==> src/rtl/hall_emulator_if.sv <==
// hall_emulator_if: control inputs and sensor outputs of the Hall-sensor emulator
interface hall_emulator_if #(
   parameter int PERIOD_WIDTH = 32,
   parameter int PULSE_WIDTH  = 16
);
   logic                    enable;
   logic [PERIOD_WIDTH-1:0] half_turn_cycles;
   logic [PULSE_WIDTH-1:0]  pulse_cycles;
   logic [PERIOD_WIDTH-1:0] ramp_step;
   logic                    hall_1;
   logic                    hall_2;
   logic                    half_turn_start;
   logic                    running;
   logic [PERIOD_WIDTH-1:0] cur_period;
   modport master (
      output enable, half_turn_cycles, pulse_cycles, ramp_step,
      input  hall_1, hall_2, half_turn_start, running, cur_period
   );
   modport slave (
      input  enable, half_turn_cycles, pulse_cycles, ramp_step,
      output hall_1, hall_2, half_turn_start, running, cur_period
   );
endinterface

==> src/rtl/hall_emulator.sv <==
// hall_emulator: generates alternating active-low Hall pulses at a programmable, optionally ramped half-turn period
module hall_emulator #(
   parameter int                    PERIOD_WIDTH = 32,
   parameter int                    PULSE_WIDTH  = 16,
   parameter logic [PERIOD_WIDTH-1:0] START_PERIOD = 32'd50_000_000
) (
   input logic            clk,
   input logic            nrst,
   hall_emulator_if.slave bus
);
   typedef enum logic [1:0] {IDLE, PULSE, GAP} state_t;
   state_t                  state, state_n;
   logic [PERIOD_WIDTH-1:0] cnt, cnt_n, p, p_n, floor_p, diff, delta, raw;
   logic [PULSE_WIDTH-1:0]  w, w_n, w_in;
   logic                    sel, sel_n, up, wrap, start;
   // next half-turn parameters, ramp arithmetic and state transitions
   always_comb begin
      w_in    = (bus.pulse_cycles == '0) ? PULSE_WIDTH'(1) : bus.pulse_cycles;
      floor_p = PERIOD_WIDTH'(w_in) + PERIOD_WIDTH'(2);
      up      = bus.half_turn_cycles > p;
      diff    = up ? bus.half_turn_cycles - p : p - bus.half_turn_cycles;
      delta   = (bus.ramp_step < diff) ? bus.ramp_step : diff;
      raw     = (bus.ramp_step == '0) ? bus.half_turn_cycles :
                (state == IDLE) ? START_PERIOD : up ? p + delta : p - delta;
      wrap    = (state == GAP) && bus.enable && (cnt == p - PERIOD_WIDTH'(1));
      start   = ((state == IDLE) && bus.enable) || wrap;
      state_n = state;
      cnt_n   = cnt + PERIOD_WIDTH'(1);
      sel_n   = sel;
      w_n     = w;
      p_n     = p;
      if (start) begin
         state_n = PULSE;
         cnt_n   = '0;
         sel_n   = wrap ? ~sel : 1'b0;
         w_n     = w_in;
         p_n     = (raw < floor_p) ? floor_p : raw;
      end else if ((state == IDLE) || ((state == GAP) && !bus.enable)) begin
         state_n = IDLE;
         cnt_n   = '0;
         sel_n   = 1'b0;
      end else if ((state == PULSE) && (cnt == PERIOD_WIDTH'(w) - PERIOD_WIDTH'(1))) begin
         state_n = GAP;
      end
   end
   // FSM, phase counter and latched half-turn parameters
   always_ff @(posedge clk or negedge nrst) begin
      if (!nrst) begin
         state <= IDLE;
         cnt   <= '0;
         sel   <= 1'b0;
         w     <= '0;
         p     <= '0;
      end else begin
         state <= state_n;
         cnt   <= cnt_n;
         sel   <= sel_n;
         w     <= w_n;
         p     <= p_n;
      end
   end
   // registered outputs; the line is low for exactly the cycles spent in PULSE
   always_ff @(posedge clk or negedge nrst) begin
      if (!nrst) begin
         bus.hall_1          <= 1'b1;
         bus.hall_2          <= 1'b1;
         bus.half_turn_start <= 1'b0;
         bus.running         <= 1'b0;
         bus.cur_period      <= '0;
      end else begin
         bus.hall_1          <= !((state == PULSE) && !sel);
         bus.hall_2          <= !((state == PULSE) && sel);
         bus.half_turn_start <= (state == PULSE) && (cnt == '0);
         bus.running         <= state != IDLE;
         bus.cur_period      <= p;
      end
   end
endmodule

==> src/flat_wrapper.sv <==
// flat-port wrapper written by rule: the top's interface ports become plain ports
module hall_emulator_flat 
#(
   parameter int                    PERIOD_WIDTH = 32,
   parameter int                    PULSE_WIDTH  = 16,
   parameter logic [PERIOD_WIDTH-1:0] START_PERIOD = 32'd50_000_000
)
  (clk, nrst, bus_enable, bus_half_turn_cycles, bus_pulse_cycles, bus_ramp_step, bus_hall_1, bus_hall_2, bus_half_turn_start, bus_running, bus_cur_period);
  hall_emulator_if #(.PERIOD_WIDTH(PERIOD_WIDTH), .PULSE_WIDTH(PULSE_WIDTH)) bus_i ();
  input logic clk;
  input logic nrst;
  input wire logic [$bits(bus_i.enable)-1:0] bus_enable;
  input wire logic [$bits(bus_i.half_turn_cycles)-1:0] bus_half_turn_cycles;
  input wire logic [$bits(bus_i.pulse_cycles)-1:0] bus_pulse_cycles;
  input wire logic [$bits(bus_i.ramp_step)-1:0] bus_ramp_step;
  output wire logic [$bits(bus_i.hall_1)-1:0] bus_hall_1;
  output wire logic [$bits(bus_i.hall_2)-1:0] bus_hall_2;
  output wire logic [$bits(bus_i.half_turn_start)-1:0] bus_half_turn_start;
  output wire logic [$bits(bus_i.running)-1:0] bus_running;
  output wire logic [$bits(bus_i.cur_period)-1:0] bus_cur_period;
  assign bus_i.enable = bus_enable;
  assign bus_i.half_turn_cycles = bus_half_turn_cycles;
  assign bus_i.pulse_cycles = bus_pulse_cycles;
  assign bus_i.ramp_step = bus_ramp_step;
  assign bus_hall_1 = bus_i.hall_1;
  assign bus_hall_2 = bus_i.hall_2;
  assign bus_half_turn_start = bus_i.half_turn_start;
  assign bus_running = bus_i.running;
  assign bus_cur_period = bus_i.cur_period;
  hall_emulator #(.PERIOD_WIDTH(PERIOD_WIDTH), .PULSE_WIDTH(PULSE_WIDTH), .START_PERIOD(START_PERIOD)) u_core (.clk(clk), .nrst(nrst), .bus(bus_i));
endmodule
==> config.mk <==
export PLATFORM = ihp-sg13g2
export DESIGN_NAME = hall_emulator_flat
export DESIGN_NICKNAME = d
export VERILOG_FILES = /design/src/rtl/hall_emulator_if.sv /design/src/rtl/hall_emulator.sv /design/src/flat_wrapper.sv
export SDC_FILE = /design/constraint.sdc
export NUM_CORES = 1
export LEC_CHECK = 0
export ABC_CLOCK_PERIOD_IN_PS = 21100
export BUFFER_PORTS_ARGS = -buffer_cell sg13g2_buf_4
export CAP_MARGIN = 25
export CORE_MARGIN = 24
export CORE_UTILIZATION = 50
export CTS_BUF_LIST = sg13g2_buf_4 sg13g2_buf_8 sg13g2_buf_16
export DETAILED_ROUTE_END_ITERATION = 10
export PLACE_DENSITY = 0.67
export SLEW_MARGIN = 15
export SYNTH_ARGS = -nofsm -noshare
export SYNTH_HDL_FRONTEND = slang
export SYNTH_SLANG_ARGS = --single-unit
export TNS_END_PERCENT = 20
==> constraint.sdc <==
create_clock -name clk -period 21.1 [get_ports clk]
set_input_delay 3.165 -clock clk [delete_from_list [all_inputs] [get_ports clk]]
set_output_delay 3.165 -clock clk [all_outputs]
set_load 0.05 [all_outputs]
# ---- After elaboration in Yosys (flattened, before gate mapping)
# Cells that the tools add are included.
dict set report word_totals {
  output_inout_bits 36
  inputBits 83
  wordCells 62
  regBits 119
}
dict set report op_classes {
  add_sub_neg 8
  n_mux 15
  reduce_logical 21
  order_cmp 3
  eq_ne 4
  bitwise_logic 1
}
# operator n
set op_table {}
lappend op_table {{32-bit 2-to-1 mux} 8}
lappend op_table {{32-bit subtractor} 3}
lappend op_table {{32-bit equality test} 2}
lappend op_table {{32-bit zero test} 2}
lappend op_table {{32-bit less-than comparator} 2}
lappend op_table {{32-bit by 1-bit adder with 32-bit output (second input constant)} 1}
lappend op_table {{32-bit adder} 1}
lappend op_table {{32-bit > comparator} 1}
lappend op_table {{32-bit by 1-bit subtractor with 32-bit output (second input constant)} 1}
lappend op_table {{16-bit by 2-bit adder with 17-bit output (second input constant)} 1}
lappend op_table {{16-bit by 1-bit subtractor with 17-bit output (second input constant)} 1}
lappend op_table {{16-bit zero test} 1}
lappend op_table {{16-bit 2-to-1 mux} 1}
lappend op_table {{1-bit logical AND} 8}
lappend op_table {{2-bit 2-to-1 mux} 3}
lappend op_table {{1-bit zero test} 4}
lappend op_table {{2-bit nonzero test} 2}
lappend op_table {{1-bit 2-to-1 mux} 3}
lappend op_table {{3-bit nonzero test} 1}
lappend op_table {{2-bit by 1-bit equality test with 1-bit output (second input constant)} 1}
lappend op_table {{2-bit equality test (second input constant)} 1}
lappend op_table {{2-bit zero test} 1}
lappend op_table {{1-bit logical OR} 2}
lappend op_table {{1-bit inverter} 1}

# ---- Depth between registers and ports, before layout
# Gate-level depths: netlist (run 1).
dict set report depth {
  depth_word 10
  ltp_mapped 53
  ltp_nobuf 33
}

# ---- Worst setup path after synthesis (run 1)
# OpenSTA, ideal clock, no wires.
dict set report synth_path {
  path_type {input to register}
  start {input port bus_half_turn_cycles[23]}
  end {register u_core.p[16]}
  arrival_ns 8.688
  slack_ns 12.291
  path_buffers 17
  setup_ns 0.121
  stages 50
  required_ns 20.979
  path_cell_list {buf_4 > xnor2_1 > buf_1 > nand4_1 > buf_2 > nor4_2 > a221oi_1 > buf_4 > and3_2 > a221oi_1 > buf_4 > buf_16 > and3_2 > o21ai_1 > buf_2 > a21o_1 > a221oi_1 > nand4_1 > [14 not listed] > a221oi_1 > buf_2 > and4_1 > buf_2 > nor3_1 > or4_1 > buf_1 > a221oi_1 > o21ai_1 > a21oi_1 > nor4_1 > or4_1 > a21oi_2 > and3_1 > buf_4 > buf_4 > nand4_1 > nand3_1}
}
dict set report synth_between {
  elab_chain_cells 10
  word_cells_on_any_way 13
  classes_between {add/sub: 4; order compare: 3; mux: 6}
}
# element line_no
set synth_lines {}
lappend synth_lines {{start: declaration} flat_wrapper.sv:13} ;# input wire logic [$bits(bus_i.half_turn_cycles)-1:0] bus_half_turn_cycles;
lappend synth_lines {{32-bit subtractor or 32-bit > comparator (tied branches)} {hall_emulator.sv:21, hall_emulator.sv:20}}
lappend synth_lines {{32-bit 2-to-1 mux} hall_emulator.sv:21} ;# diff = up ? bus.half_turn_cycles - p : p - bus.half_turn_cycles;
lappend synth_lines {{32-bit less-than comparator} hall_emulator.sv:22} ;# delta = (bus.ramp_step < diff) ? bus.ramp_step : diff;
lappend synth_lines {{32-bit 2-to-1 mux} hall_emulator.sv:22}
lappend synth_lines {{32-bit subtractor or 32-bit adder (tied branches)} hall_emulator.sv:24} ;# (state == IDLE) ? START_PERIOD : up ? p + delta : p - delta;
lappend synth_lines {{32-bit 2-to-1 mux (2 in a row)} hall_emulator.sv:24}
lappend synth_lines {{32-bit 2-to-1 mux *} hall_emulator.sv:23} ;# raw = (bus.ramp_step == '0) ? bus.half_turn_cycles :
lappend synth_lines {{32-bit less-than comparator} hall_emulator.sv:37} ;# p_n = (raw < floor_p) ? floor_p : raw;
lappend synth_lines {{32-bit 2-to-1 mux *} hall_emulator.sv:37}
lappend synth_lines {{end signal: assignment} hall_emulator.sv:59} ;# p <= p_n;
lappend synth_lines {{end: declaration} hall_emulator.sv:13} ;# logic [PERIOD_WIDTH-1:0] cnt, cnt_n, p, p_n, floor_p, diff, delta, raw;
# Mark *: on every way between the ends. The rest lies on a longest branch, timed or not.
# A chain may end at the register's enable or synchronous reset.

# ---- Worst setup path after layout (run 1)
dict set report layout_path {
  start {input port bus_half_turn_cycles[15]}
  end {register u_core.p[9]}
}
# Same word-level chain as after synthesis.

==> results of run 1 <==
flip-flops by register name, summed over array words and instances (netlist names):
signal,count
u_core.state,2
u_core.bus.hall_1,1
u_core.bus.running,1
u_core.bus.cur_period,32
u_core.bus.half_turn_start,1
u_core.p,32
u_core.bus.hall_2,1
u_core.w,16
u_core.cnt,32
u_core.sel,1
stage by stage:
step / hold WS, ns / std cells / utilization / setup WS, ns
2_1_floorplan: 0.191 / 2726 / - / 12.29
3_3_place_gp: 0.238 / 2620 / 0.499 / 9.44
3_5_place_dp: 0.247 / 2620 / 0.499 / 8.90
4_1_cts: 0.251 / 2678 / 0.523 / 9.27
5_1_grt: 0.265 / 2678 / 0.523 / 8.37
6_report: 0.248 / 2678 / 0.523 / 8.94
worst register-to-register path: cells and delay by family, from the launching register on:
kind / cells / stage delay [ns]
buffers and inverters: 8 / 1.87
and+or+nand+nor: 14 / 3.02
AOI/OAI and AO/OA: 14 / 3.10
xor gates and xnor gates: 2 / 0.54
muxes: 3 / 0.69
DFF: 1 / 0.30
final cells by class:
class                   count  area share
clock buffers              49      0.0455
clock inverters             9     0.00148
inverters                 116      0.0191
multi-input cells        2106       0.670
flip-flops and latches    119       0.177
repair buffers            279      0.0872
cells in the final DEF, fill, tap and decap left out, types with 64 or more instances in the layout:
cell,count
o21ai_1,179
dfrbpq_1,119
a21o_1,79
a21oi_1,192
buf_4,118
inv_1,125
nor2b_1,64
nand2_1,220
mux2_1,79
xor2_1,80
nand3_1,84
nor2_1,229
and2_1,70
nand2b_1,80
buf_1,161
a221oi_1,91
nor3_1,104
xnor2_1,179
nand4_1,95
worst paths after layout:
check | end | depth (start not counted)
max in group asynchronous | u_core.p[10]$_DFFE_PN0P_ | 6
min | u_core.bus.hall_1$_DFF_PN1_ | 1
max | u_core.p[9]$_DFFE_PN0P_ | 42
min reg2reg | u_core.bus.hall_1$_DFF_PN1_ | 1
min in group asynchronous | u_core.bus.cur_period[0]$_DFF_PN0_ | 1
max reg2reg | u_core.p[9]$_DFFE_PN0P_ | 41
metal layers:
| layer | wire length (µm) | share of wire |
|---|---|---|
| Metal4 | 8090 | 0.094 |
| Metal3 | 37400 | 0.44 |
| Metal2 | 40000 | 0.47 |
| Metal5 | 159 | 0.0019 |
logic make-up (layout without fill, tap and decap cells):
| kind of cell | after synthesis | count (layout) | synth area share |
|---|---|---|---|
| AND/OR/NAND/NOR | 1170 | 1170 | 0.331 |
| flip-flops | 119 | 119 | 0.182 |
| buffers and inverters | 501 | 453 | 0.127 |
| XOR/XNOR | 259 | 259 | 0.117 |
| multiplexers | 79 | 79 | 0.0448 |
| AO/OA/AOI/OAI | 598 | 598 | 0.198 |
==> impl_results.md, run 1 <==
* Status: finished with violations
* Failing checks: fanout limit
* DRC violations left at 0
* Tapcell Cnt at 0
* Syn avg cell area at 11.7 µm²
* Filler cells at 3771
* Clk buf depth at 3
* RR Startpoint: u_core.p[15]$_DFFE_PN0P_
* Die Ht at approximately 300 µm
* Synth warn at 1
* Tmin final at about 12 ns
* Critical Path RT at ~21 ns
* All-Layer GR Usage at 0.120
* Hpwl dp at 71.4 mm
* Slowest cell delay on critical path at 0.57 ns
* Max-cap violations at 0
* GP Congestion at between 0.5 and 0.6
* Setup CP Type: input port to flop
* Fmax at just over 80 MHz
* Routed vias/inst at between 7 and 8
* Synth Register Bits at about 120
* Final TNS setup at 0 ns
* Row count at 66
* Sequential share of the synthesized area at 0.182
* Chip width at between 300 and 400 µm
* Core ar. at 63100 µm²
* Mapped Area at 32000 µm²
* Setup Skew at approximately 0.014 ns
* Crit Path Max Fanout at 8
* GR Util Metal3 at 0.189
* ANT nets after route at 0
* Synth area leaders: dfrbpq_1, xnor2_1, buf_1
* Startpoint Class: input port
* Worst hold start: u_core.sel$_DFFE_PN0P_
* Most used routing layer: Metal2
* CP max stage cell: a221oi_1
* Grt Metal4 use at 0.00876
* Die area at slightly above 90000 µm²
* Clock Latency Late Sink at ~0.38 ns
* Final setup fails at 0
* Area leader, netlist: dfrbpq_1
* Final wirelength at 85.7 mm
* Share of cells above drive strength 1 at 0.0702
* Vias in the first global route at 18100
* First-pass GRT wire length at about 130 mm
* Synth top area share at 0.182
* Placed Area at 31500 µm²
* Fin crit share at 0.576
* Post-Syn Instances at 2726
* NumNets Final at between 2000 and 3000
* ANT cells at 0
* Clock root buffer: buf_8
* Storage cell area at 5830 µm²
* Routed len/inst at roughly 32 µm
* GRT Metal2 Usage at 0.294
* Post-CTS sizing at 0
* Num ports at about 120
* Synth Flop Type: dfrbpq_1
* Hold_buf cts at 0
* Critical Path Most Common Cell: buf_1
* Worst slew pin tran at between 0.7 and 0.8 ns
* CP delay by family, top: compound AO/OA/AOI/OAI gates
* R2r setup slk at around 11 ns
* Num CTS Buffers at between 40 and 50
* CTS H-tree lvls at 5
* Port bufs at 118
* DR iter-0 viols at 1652
* Syn Nets at between 2000 and 3000
* Synth cell types at 36
* Crit end category: flop
* Starting Density at 0.508
* Total grt overflow at 0
* Post-route design area at 33000 µm²
* CTS tree: done
* Layout area overhead at 3.12%
* Worst slew margin at 0.715
* RSZ-0062 raised after global routing: no
* TritonRoute pass-1 iters at 5
* Min-Delay Path Class: flop to flop
* Via count at 19600
* Worst path arrival time at 12.39 ns
* CP startpoint: bus_half_turn_cycles[15]
* Worst Path Buf+Inv at 9
* Synth top cells by count: buf_1, nor2_1, nand2_1, a21oi_1
* # Post-CTS Setup Buffers at 0
* Largest net degree at the start of global routing at 17
* Max-fanout violation count at 1
* Top-count cell post-synth: buf_1
* Clk slew on worst S/H paths at ~0.02 ns
* CTS sink cnt at ~120
* Initial antenna violation count at 0
* Final Hold Viols at 0
* Area of the multi-input gates at 22100 µm²
* Slew Limit Fails at 0
Power of run 1 is left out: the tool's default activity adds up to more than one toggle a clock period on the data nets, which glitch-free logic cannot reach.
==> run 2, diff against run 1 <==
--- a/config.mk
+++ b/config.mk
@@ -5,14 +5,14 @@
 export SDC_FILE = /design/constraint.sdc
 export NUM_CORES = 1
 export LEC_CHECK = 0
-export ABC_CLOCK_PERIOD_IN_PS = 21100
+export ABC_CLOCK_PERIOD_IN_PS = 10700
 export BUFFER_PORTS_ARGS = -buffer_cell sg13g2_buf_4
 export CAP_MARGIN = 25
 export CORE_MARGIN = 24
 export CORE_UTILIZATION = 50
 export CTS_BUF_LIST = sg13g2_buf_4 sg13g2_buf_8 sg13g2_buf_16
 export DETAILED_ROUTE_END_ITERATION = 10
-export PLACE_DENSITY = 0.67
+export PLACE_DENSITY = 0.7
 export SLEW_MARGIN = 15
 export SYNTH_ARGS = -nofsm -noshare
 export SYNTH_HDL_FRONTEND = slang
==> constraint.sdc (replaced) <==
create_clock -name clk -period 10.7 [get_ports clk]
set_input_delay 1.605 -clock clk [delete_from_list [all_inputs] [get_ports clk]]
set_output_delay 1.605 -clock clk [all_outputs]
set_load 0.05 [all_outputs]
==> run 2 against run 1 <==
The run still ends with fanout limit unresolved. Via count rose by 0.59%. Worst hold slack better by 0.0065 ns. Count of clock-buffer cells in the layout is the same. Non-clock buffer count grew 5. Global-route usage fell by 0.12 points. Register-to-register slack got worse by 9.6 ns. Core utilization is 0.060 points higher. First-iteration DRC count rose by 20%. Final cell count rose by 0.19%. Critical path depth down 3.
==> impl_results.md, run 2 (synthesized netlist as in run 1, its figures left out) <==
* Status: finished with violations (unchanged)
* Failing checks: fanout limit (unchanged)
* Routed len/inst at 31.7 µm (was 32.0 µm)
* Max-cap violations at 0 (unchanged)
* GP Congestion at 0.584 (was 0.585)
* Routed vias/inst at 7.34 (was 7.31)
* CP max stage cell: a221oi_1 (unchanged)
* Setup Skew at 0.00803 ns (was 0.0143 ns)
* Final TNS setup at 0 ns (unchanged)
* Most frequent cells in the layout: nor2_1, nand2_1, a21oi_1, xnor2_1, o21ai_1 (unchanged)
* All-Layer GR Usage at 0.119 (was 0.120)
* CTS sink cnt at 119 (unchanged)
* Num ports at 119 (unchanged)
* NumNets Final at 2759 (was 2754)
* Core Util, Final at 0.524 (was 0.523)
* Tmin final at between 9 and 10 ns
* Dpl ws at 0.771 ns (was 8.90 ns)
* Die area at 90700 µm² (unchanged)
* Clk slew on worst S/H paths at 0.02 ns (about the same)
* Total grt overflow at 0 (unchanged)
* Hold_buf cts at 0 (unchanged)
* Commonest non-fill, non-tap cell in the layout: nor2_1 (unchanged)
* Hpwl dp at 70.8 mm (was 71.4 mm)
* Crit end category: flop (unchanged)
* Fin crit share at 0.920
* Final wirelength at 85.0 mm (was 85.7 mm)
* Clock root buffer: buf_8 (unchanged)
* CTS H-tree lvls at 5 (unchanged)
* WL Metal2 at 39.9 mm (was 40.0 mm)
* Tapcell Cnt at 0 (unchanged)
* Slowest cell delay on critical path at 0.53 ns (was 0.57 ns)
* Critical Path Most Common Cell: nand4_1 (was buf_1)
* Worst path arrival time at 10.07 ns (was 12.39 ns)
* RSZ-0062 raised after global routing: no (unchanged)
* Final Hold Viols at 0 (unchanged)
* Final setup fails at 0 (unchanged)
* Vias in the first global route at 18400 (was 18100)
* Die Ht at 301 µm (unchanged)
* # Post-CTS Setup Buffers at 0 (unchanged)
* Worst slew pin tran at 0.683 ns (was 0.716 ns)
* Initial antenna violation count at 0 (unchanged)
* Crit Path Max Fanout at 8 (unchanged)
* Chip width at 301 µm (unchanged)
* Fmax at around 100 MHz
* Starting Density at 0.508 (unchanged)
* Post-route design area at 33100 µm² (was 33000 µm²)
* CTS tree: done (unchanged)
* Setup CP Type: input port to flop (unchanged)
* Layout area overhead at 3.23% (was 3.12%)
* Largest regs: u_core.bus.cur_period (32), u_core.cnt (32), u_core.p (32) (unchanged)
* Placed Area at 31500 µm² (about the same)
* Share of cells above drive strength 1 at 0.0704 (was 0.0702)
* Post-CTS sizing at 0 (unchanged)
* Via count at 19700 (was 19600)
* Clock Latency Late Sink at 0.37 ns (was 0.38 ns)
* Metal3 WL at 36.7 mm (was 37.4 mm)
* Largest net degree at the start of global routing at 17 (unchanged)
* Metal4 wire len at 7.99 mm (was 8.09 mm)
* ANT cells at 0 (unchanged)
* Clk buf depth at 3 (unchanged)
* ANT nets after route at 0 (unchanged)
* Startpoint Class: input port (unchanged)
* Critical Path RT at 10.93 ns (was 21.33 ns)
* TritonRoute pass-1 iters at 5 (unchanged)
* Worst slew margin at 0.728 (was 0.715)
* DRC violations left at 0 (unchanged)
* Port bufs at 118 (unchanged)
* DR iter-0 viols at 1976 (was 1652)
* Slew Limit Fails at 0 (unchanged)
* First-pass GRT wire length at 127 mm (was 128 mm)
* Slack of the critical path at 0.852 ns (was 8.94 ns)
* Core ar. at 63100 µm² (unchanged)
* Min-Delay Path Class: flop to flop (unchanged)
* Num CTS Buffers at 49 (unchanged)
* Max-fanout violation count at 1 (unchanged)
* Row count at 66 (unchanged)
## run 2: metal layers
layer	vias to the layer above	GRT usage	share of wire
Metal1	9325	-	-
Metal2	9188	0.295	0.47
Metal3	1151	0.184	0.43
Metal5	-	0.000989	0.0048
Metal4	30	0.00829	0.094
## run 2: layout make-up
class / count / area (µm²)
Fill cell: 3823 / 30000
Multi-Input combinational cell: 2106 / 22100
Sequential cell: 119 / 5830
Timing Repair Buffer: 284 / 2920
Clock buffer: 49 / 1500
Inverter: 116 / 631
Clock inverter: 9 / 49.0
## run 2: critical path, delay by kind of cell
kind | cells | cell delay [ns]
compound gates | 9 | 2.33
simple gates | 19 | 3.89
xor+xnor | 3 | 0.67
mux | 2 | 0.46
buf+inv | 6 | 1.08
## run 2: worst paths after layout
path	startpoint	endpoint	slack [ns]	depth (start not counted)
worst max-delay path	bus_half_turn_cycles[15]	u_core.p[6]$_DFFE_PN0P_	0.85	39
worst min-delay path	u_core.sel$_DFFE_PN0P_	u_core.bus.hall_1$_DFF_PN1_	0.25	1
worst max register to register	u_core.p[15]$_DFFE_PN0P_	u_core.p[6]$_DFFE_PN0P_	1.82	38
worst min register to register	u_core.sel$_DFFE_PN0P_	u_core.bus.hall_1$_DFF_PN1_	0.25	1
max in group asynchronous	nrst	u_core.cnt[25]$_DFF_PN0_	7.89	7
min in group asynchronous	nrst	u_core.w[9]$_DFFE_PN0P_	1.46	1
## run 2: stage by stage
stage               cells  hold slack (ns)
finish               2683            0.255
floorplan            2726            0.191
global route         2683            0.278
CTS                  2683            0.258
global placement     2625            0.239
detailed placement   2625            0.251
Power of run 2 is left out for the same reason.
==> run 3, diff against run 2 <==
--- a/config.mk
+++ b/config.mk
@@ -5,7 +5,7 @@
 export SDC_FILE = /design/constraint.sdc
 export NUM_CORES = 1
 export LEC_CHECK = 0
-export ABC_CLOCK_PERIOD_IN_PS = 10700
+export ABC_CLOCK_PERIOD_IN_PS = 8900
 export BUFFER_PORTS_ARGS = -buffer_cell sg13g2_buf_4
 export CAP_MARGIN = 25
 export CORE_MARGIN = 24
==> constraint.sdc (replaced) <==
create_clock -name clk -period 8.9 [get_ports clk]
set_input_delay 1.335 -clock clk [delete_from_list [all_inputs] [get_ports clk]]
set_output_delay 1.335 -clock clk [all_outputs]
set_load 0.05 [all_outputs]
==> run 3 against run 2 <==
The flow still finishes with violations (fanout limit). Via count is 1.8% higher. First-iteration DRC count down 20%. Routed wire length increased by 1.1%. Global-route usage is 0.12 points higher. Core utilization up 0.84 points. Sequential share of layout area is 0.28 points lower. Clock skew down 0.00080 ns. Register-to-register slack worse by 0.59 ns. Flip-flop and latch count unchanged. Die area is the same.
==> impl_results.md, run 3 (synthesized netlist as in run 1, its figures left out) <==
* Dpl ws at -0.162 ns (was 0.771 ns)
* Chip width at 301 µm (unchanged)
* Clock root buffer: buf_8 (unchanged)
* Routed vias/inst at 7.30 (was 7.34)
* NumNets Final at 2823 (was 2759)
* Total grt overflow at 0 (unchanged)
* Filler cells at 3789 (was 3823)
* Area of the multi-input gates at 22100 µm² (unchanged)
* Layout area overhead at 4.88% (was 3.23%)
* Die Ht at 301 µm (unchanged)
* Final wirelength at 85.9 mm (was 85.0 mm)
* Tmin final at roughly 8.4 ns
* Metal4 wire len at 8.91 mm (was 7.99 mm)
* Worst slew margin at 0.789 (was 0.728)
* ANT nets after route at 0 (unchanged)
* Routed len/inst at 31.3 µm (was 31.7 µm)
* Status: finished with violations (unchanged)
* CTS tree: done (unchanged)
* Metal3 WL at 37.4 mm (was 36.7 mm)
* TritonRoute pass-1 iters at 5 (unchanged)
* Fin crit share at 0.941
* Crit Path Max Fanout at 8 (unchanged)
* Worst slew pin tran at 0.529 ns (was 0.683 ns)
* First-pass GRT wire length at 128 mm (was 127 mm)
* Max-fanout violation count at 1 (unchanged)
* Largest regs: u_core.bus.cur_period (32), u_core.cnt (32), u_core.p (32) (unchanged)
* Port bufs at 118 (unchanged)
* CP max stage cell: nand4_1 (was a221oi_1)
* CTS H-tree lvls at 5 (unchanged)
* Vias in the first global route at 18400 (about the same)
* Tapcell Cnt at 0 (unchanged)
* RSZ-0062 raised after global routing: no (unchanged)
* Clock Latency Late Sink at 0.37 ns (about the same)
* Max-cap violations at 0 (unchanged)
* Row count at 66 (unchanged)
* Critical Path RT at 9.13 ns (was 10.93 ns)
* Starting Density at 0.508 (unchanged)
* Die area at 90700 µm² (unchanged)
* Core ar. at 63100 µm² (unchanged)
* CTS sink cnt at 119 (unchanged)
* Clk slew on worst S/H paths at 0.02 ns (about the same)
* Critical Path Most Common Cell: nand4_1 (unchanged)
* Hpwl dp at 71.6 mm (was 70.8 mm)
* Initial antenna violation count at 0 (unchanged)
* DRC violations left at 0 (unchanged)
* DR iter-0 viols at 1582 (was 1976)
* Share of cells above drive strength 1 at 0.0743 (was 0.0704)
* Failing checks: fanout limit (unchanged)
* Slew Limit Fails at 0 (unchanged)
* Hold_buf cts at 0 (unchanged)
* Min-Delay Path Class: flop to flop (unchanged)
* Clk buf depth at 3 (unchanged)
* Post-CTS sizing at 0 (unchanged)
* Largest net degree at the start of global routing at 17 (unchanged)
* Crit end category: flop (unchanged)
* GP Congestion at 0.551 (was 0.584)
* Setup CP Type: input port to flop (unchanged)
* Slack of the critical path at 0.523 ns (was 0.852 ns)
* Startpoint Class: input port (unchanged)
* WL Metal2 at 39.4 mm (was 39.9 mm)
* Placed Area at 31800 µm² (was 31500 µm²)
* Fmax at approximately 120 MHz
* Setup Skew at 0.00723 ns (was 0.00803 ns)
* All-Layer GR Usage at 0.120 (was 0.119)
* Worst path arrival time at 8.61 ns (was 10.07 ns)
* Commonest non-fill, non-tap cell in the layout: nor2_1 (unchanged)
* Num ports at 119 (unchanged)
* Num CTS Buffers at 49 (unchanged)
* ANT cells at 0 (unchanged)
* Via count at 20000 (was 19700)
* Final Hold Viols at 0 (unchanged)
* Post-route design area at 33600 µm² (was 33100 µm²)
* Storage cell area at 5830 µm² (unchanged)
* Final setup fails at 0 (unchanged)
* Most frequent cells in the layout: nor2_1, nand2_1, buf_1, a21oi_1 (was nor2_1, nand2_1, a21oi_1, xnor2_1, o21ai_1)
* Slowest cell delay on critical path at 0.28 ns (was 0.53 ns)
==> run 3: timing repair <==
item / CTS / global route
setup endpoints to repair: 0 / 18
endpoints found under the hold margin: 0 / 0
setup buffers: 0 / 25
==> run 3: through the flow <==
step,instances,TNS [ns],hold slack [ns],utilization
floorplan,2726,0,0.191,-
global placement,2664,0,0.239,0.504
detailed placement,2664,-1.69,0.253,0.504
CTS,2722,0,0.261,0.529
global route,2747,0,0.269,0.532
finish,2747,0,0.257,0.532
==> run 3: layout make-up <==
class / count / area share
repair buffers: 348 / 0.103
flip-flops and latches: 119 / 0.174
clock inverters: 9 / 0.00146
clock buffers: 49 / 0.0448
multi-input cells: 2106 / 0.659
inverters: 116 / 0.0188
==> run 3: per-layer routing <==
| metal | global-route usage | vias to the layer above | share of wire |
|---|---|---|---|
| Metal2 | 0.295 | 9369 | 0.46 |
| Metal1 | - | 9448 | - |
| Metal4 | 0.0110 | 31 | 0.10 |
| Metal5 | 0 | - | 0.0026 |
| Metal3 | 0.187 | 1198 | 0.43 |
==> run 3: worst paths after layout <==
kind / start / endpoint / slack [ns] / depth (start not counted)
max: bus_half_turn_cycles[22] / u_core.p[2]$_DFFE_PN0P_ / 0.52 / 47
max reg2reg: u_core.p[2]$_DFFE_PN0P_ / u_core.p[2]$_DFFE_PN0P_ / 1.23 / 47
min: u_core.sel$_DFFE_PN0P_ / u_core.bus.hall_1$_DFF_PN1_ / 0.26 / 1
max in group asynchronous: nrst / u_core.bus.hall_1$_DFF_PN1_ / 6.72 / 5
min in group asynchronous: nrst / u_core.w[5]$_DFFE_PN0P_ / 1.16 / 1
min reg2reg: u_core.sel$_DFFE_PN0P_ / u_core.bus.hall_1$_DFF_PN1_ / 0.26 / 1
==> run 3: critical path: cells and delay by family <==
family                 cells  cell delay (ns)
AND/OR/NAND/NOR           14             2.34
buffers and inverters     14             1.98
XOR/XNOR                   2             0.31
AO/OA/AOI/OAI             13             1.82
multiplexers               4             0.78
Power of run 3 is left out for the same reason.
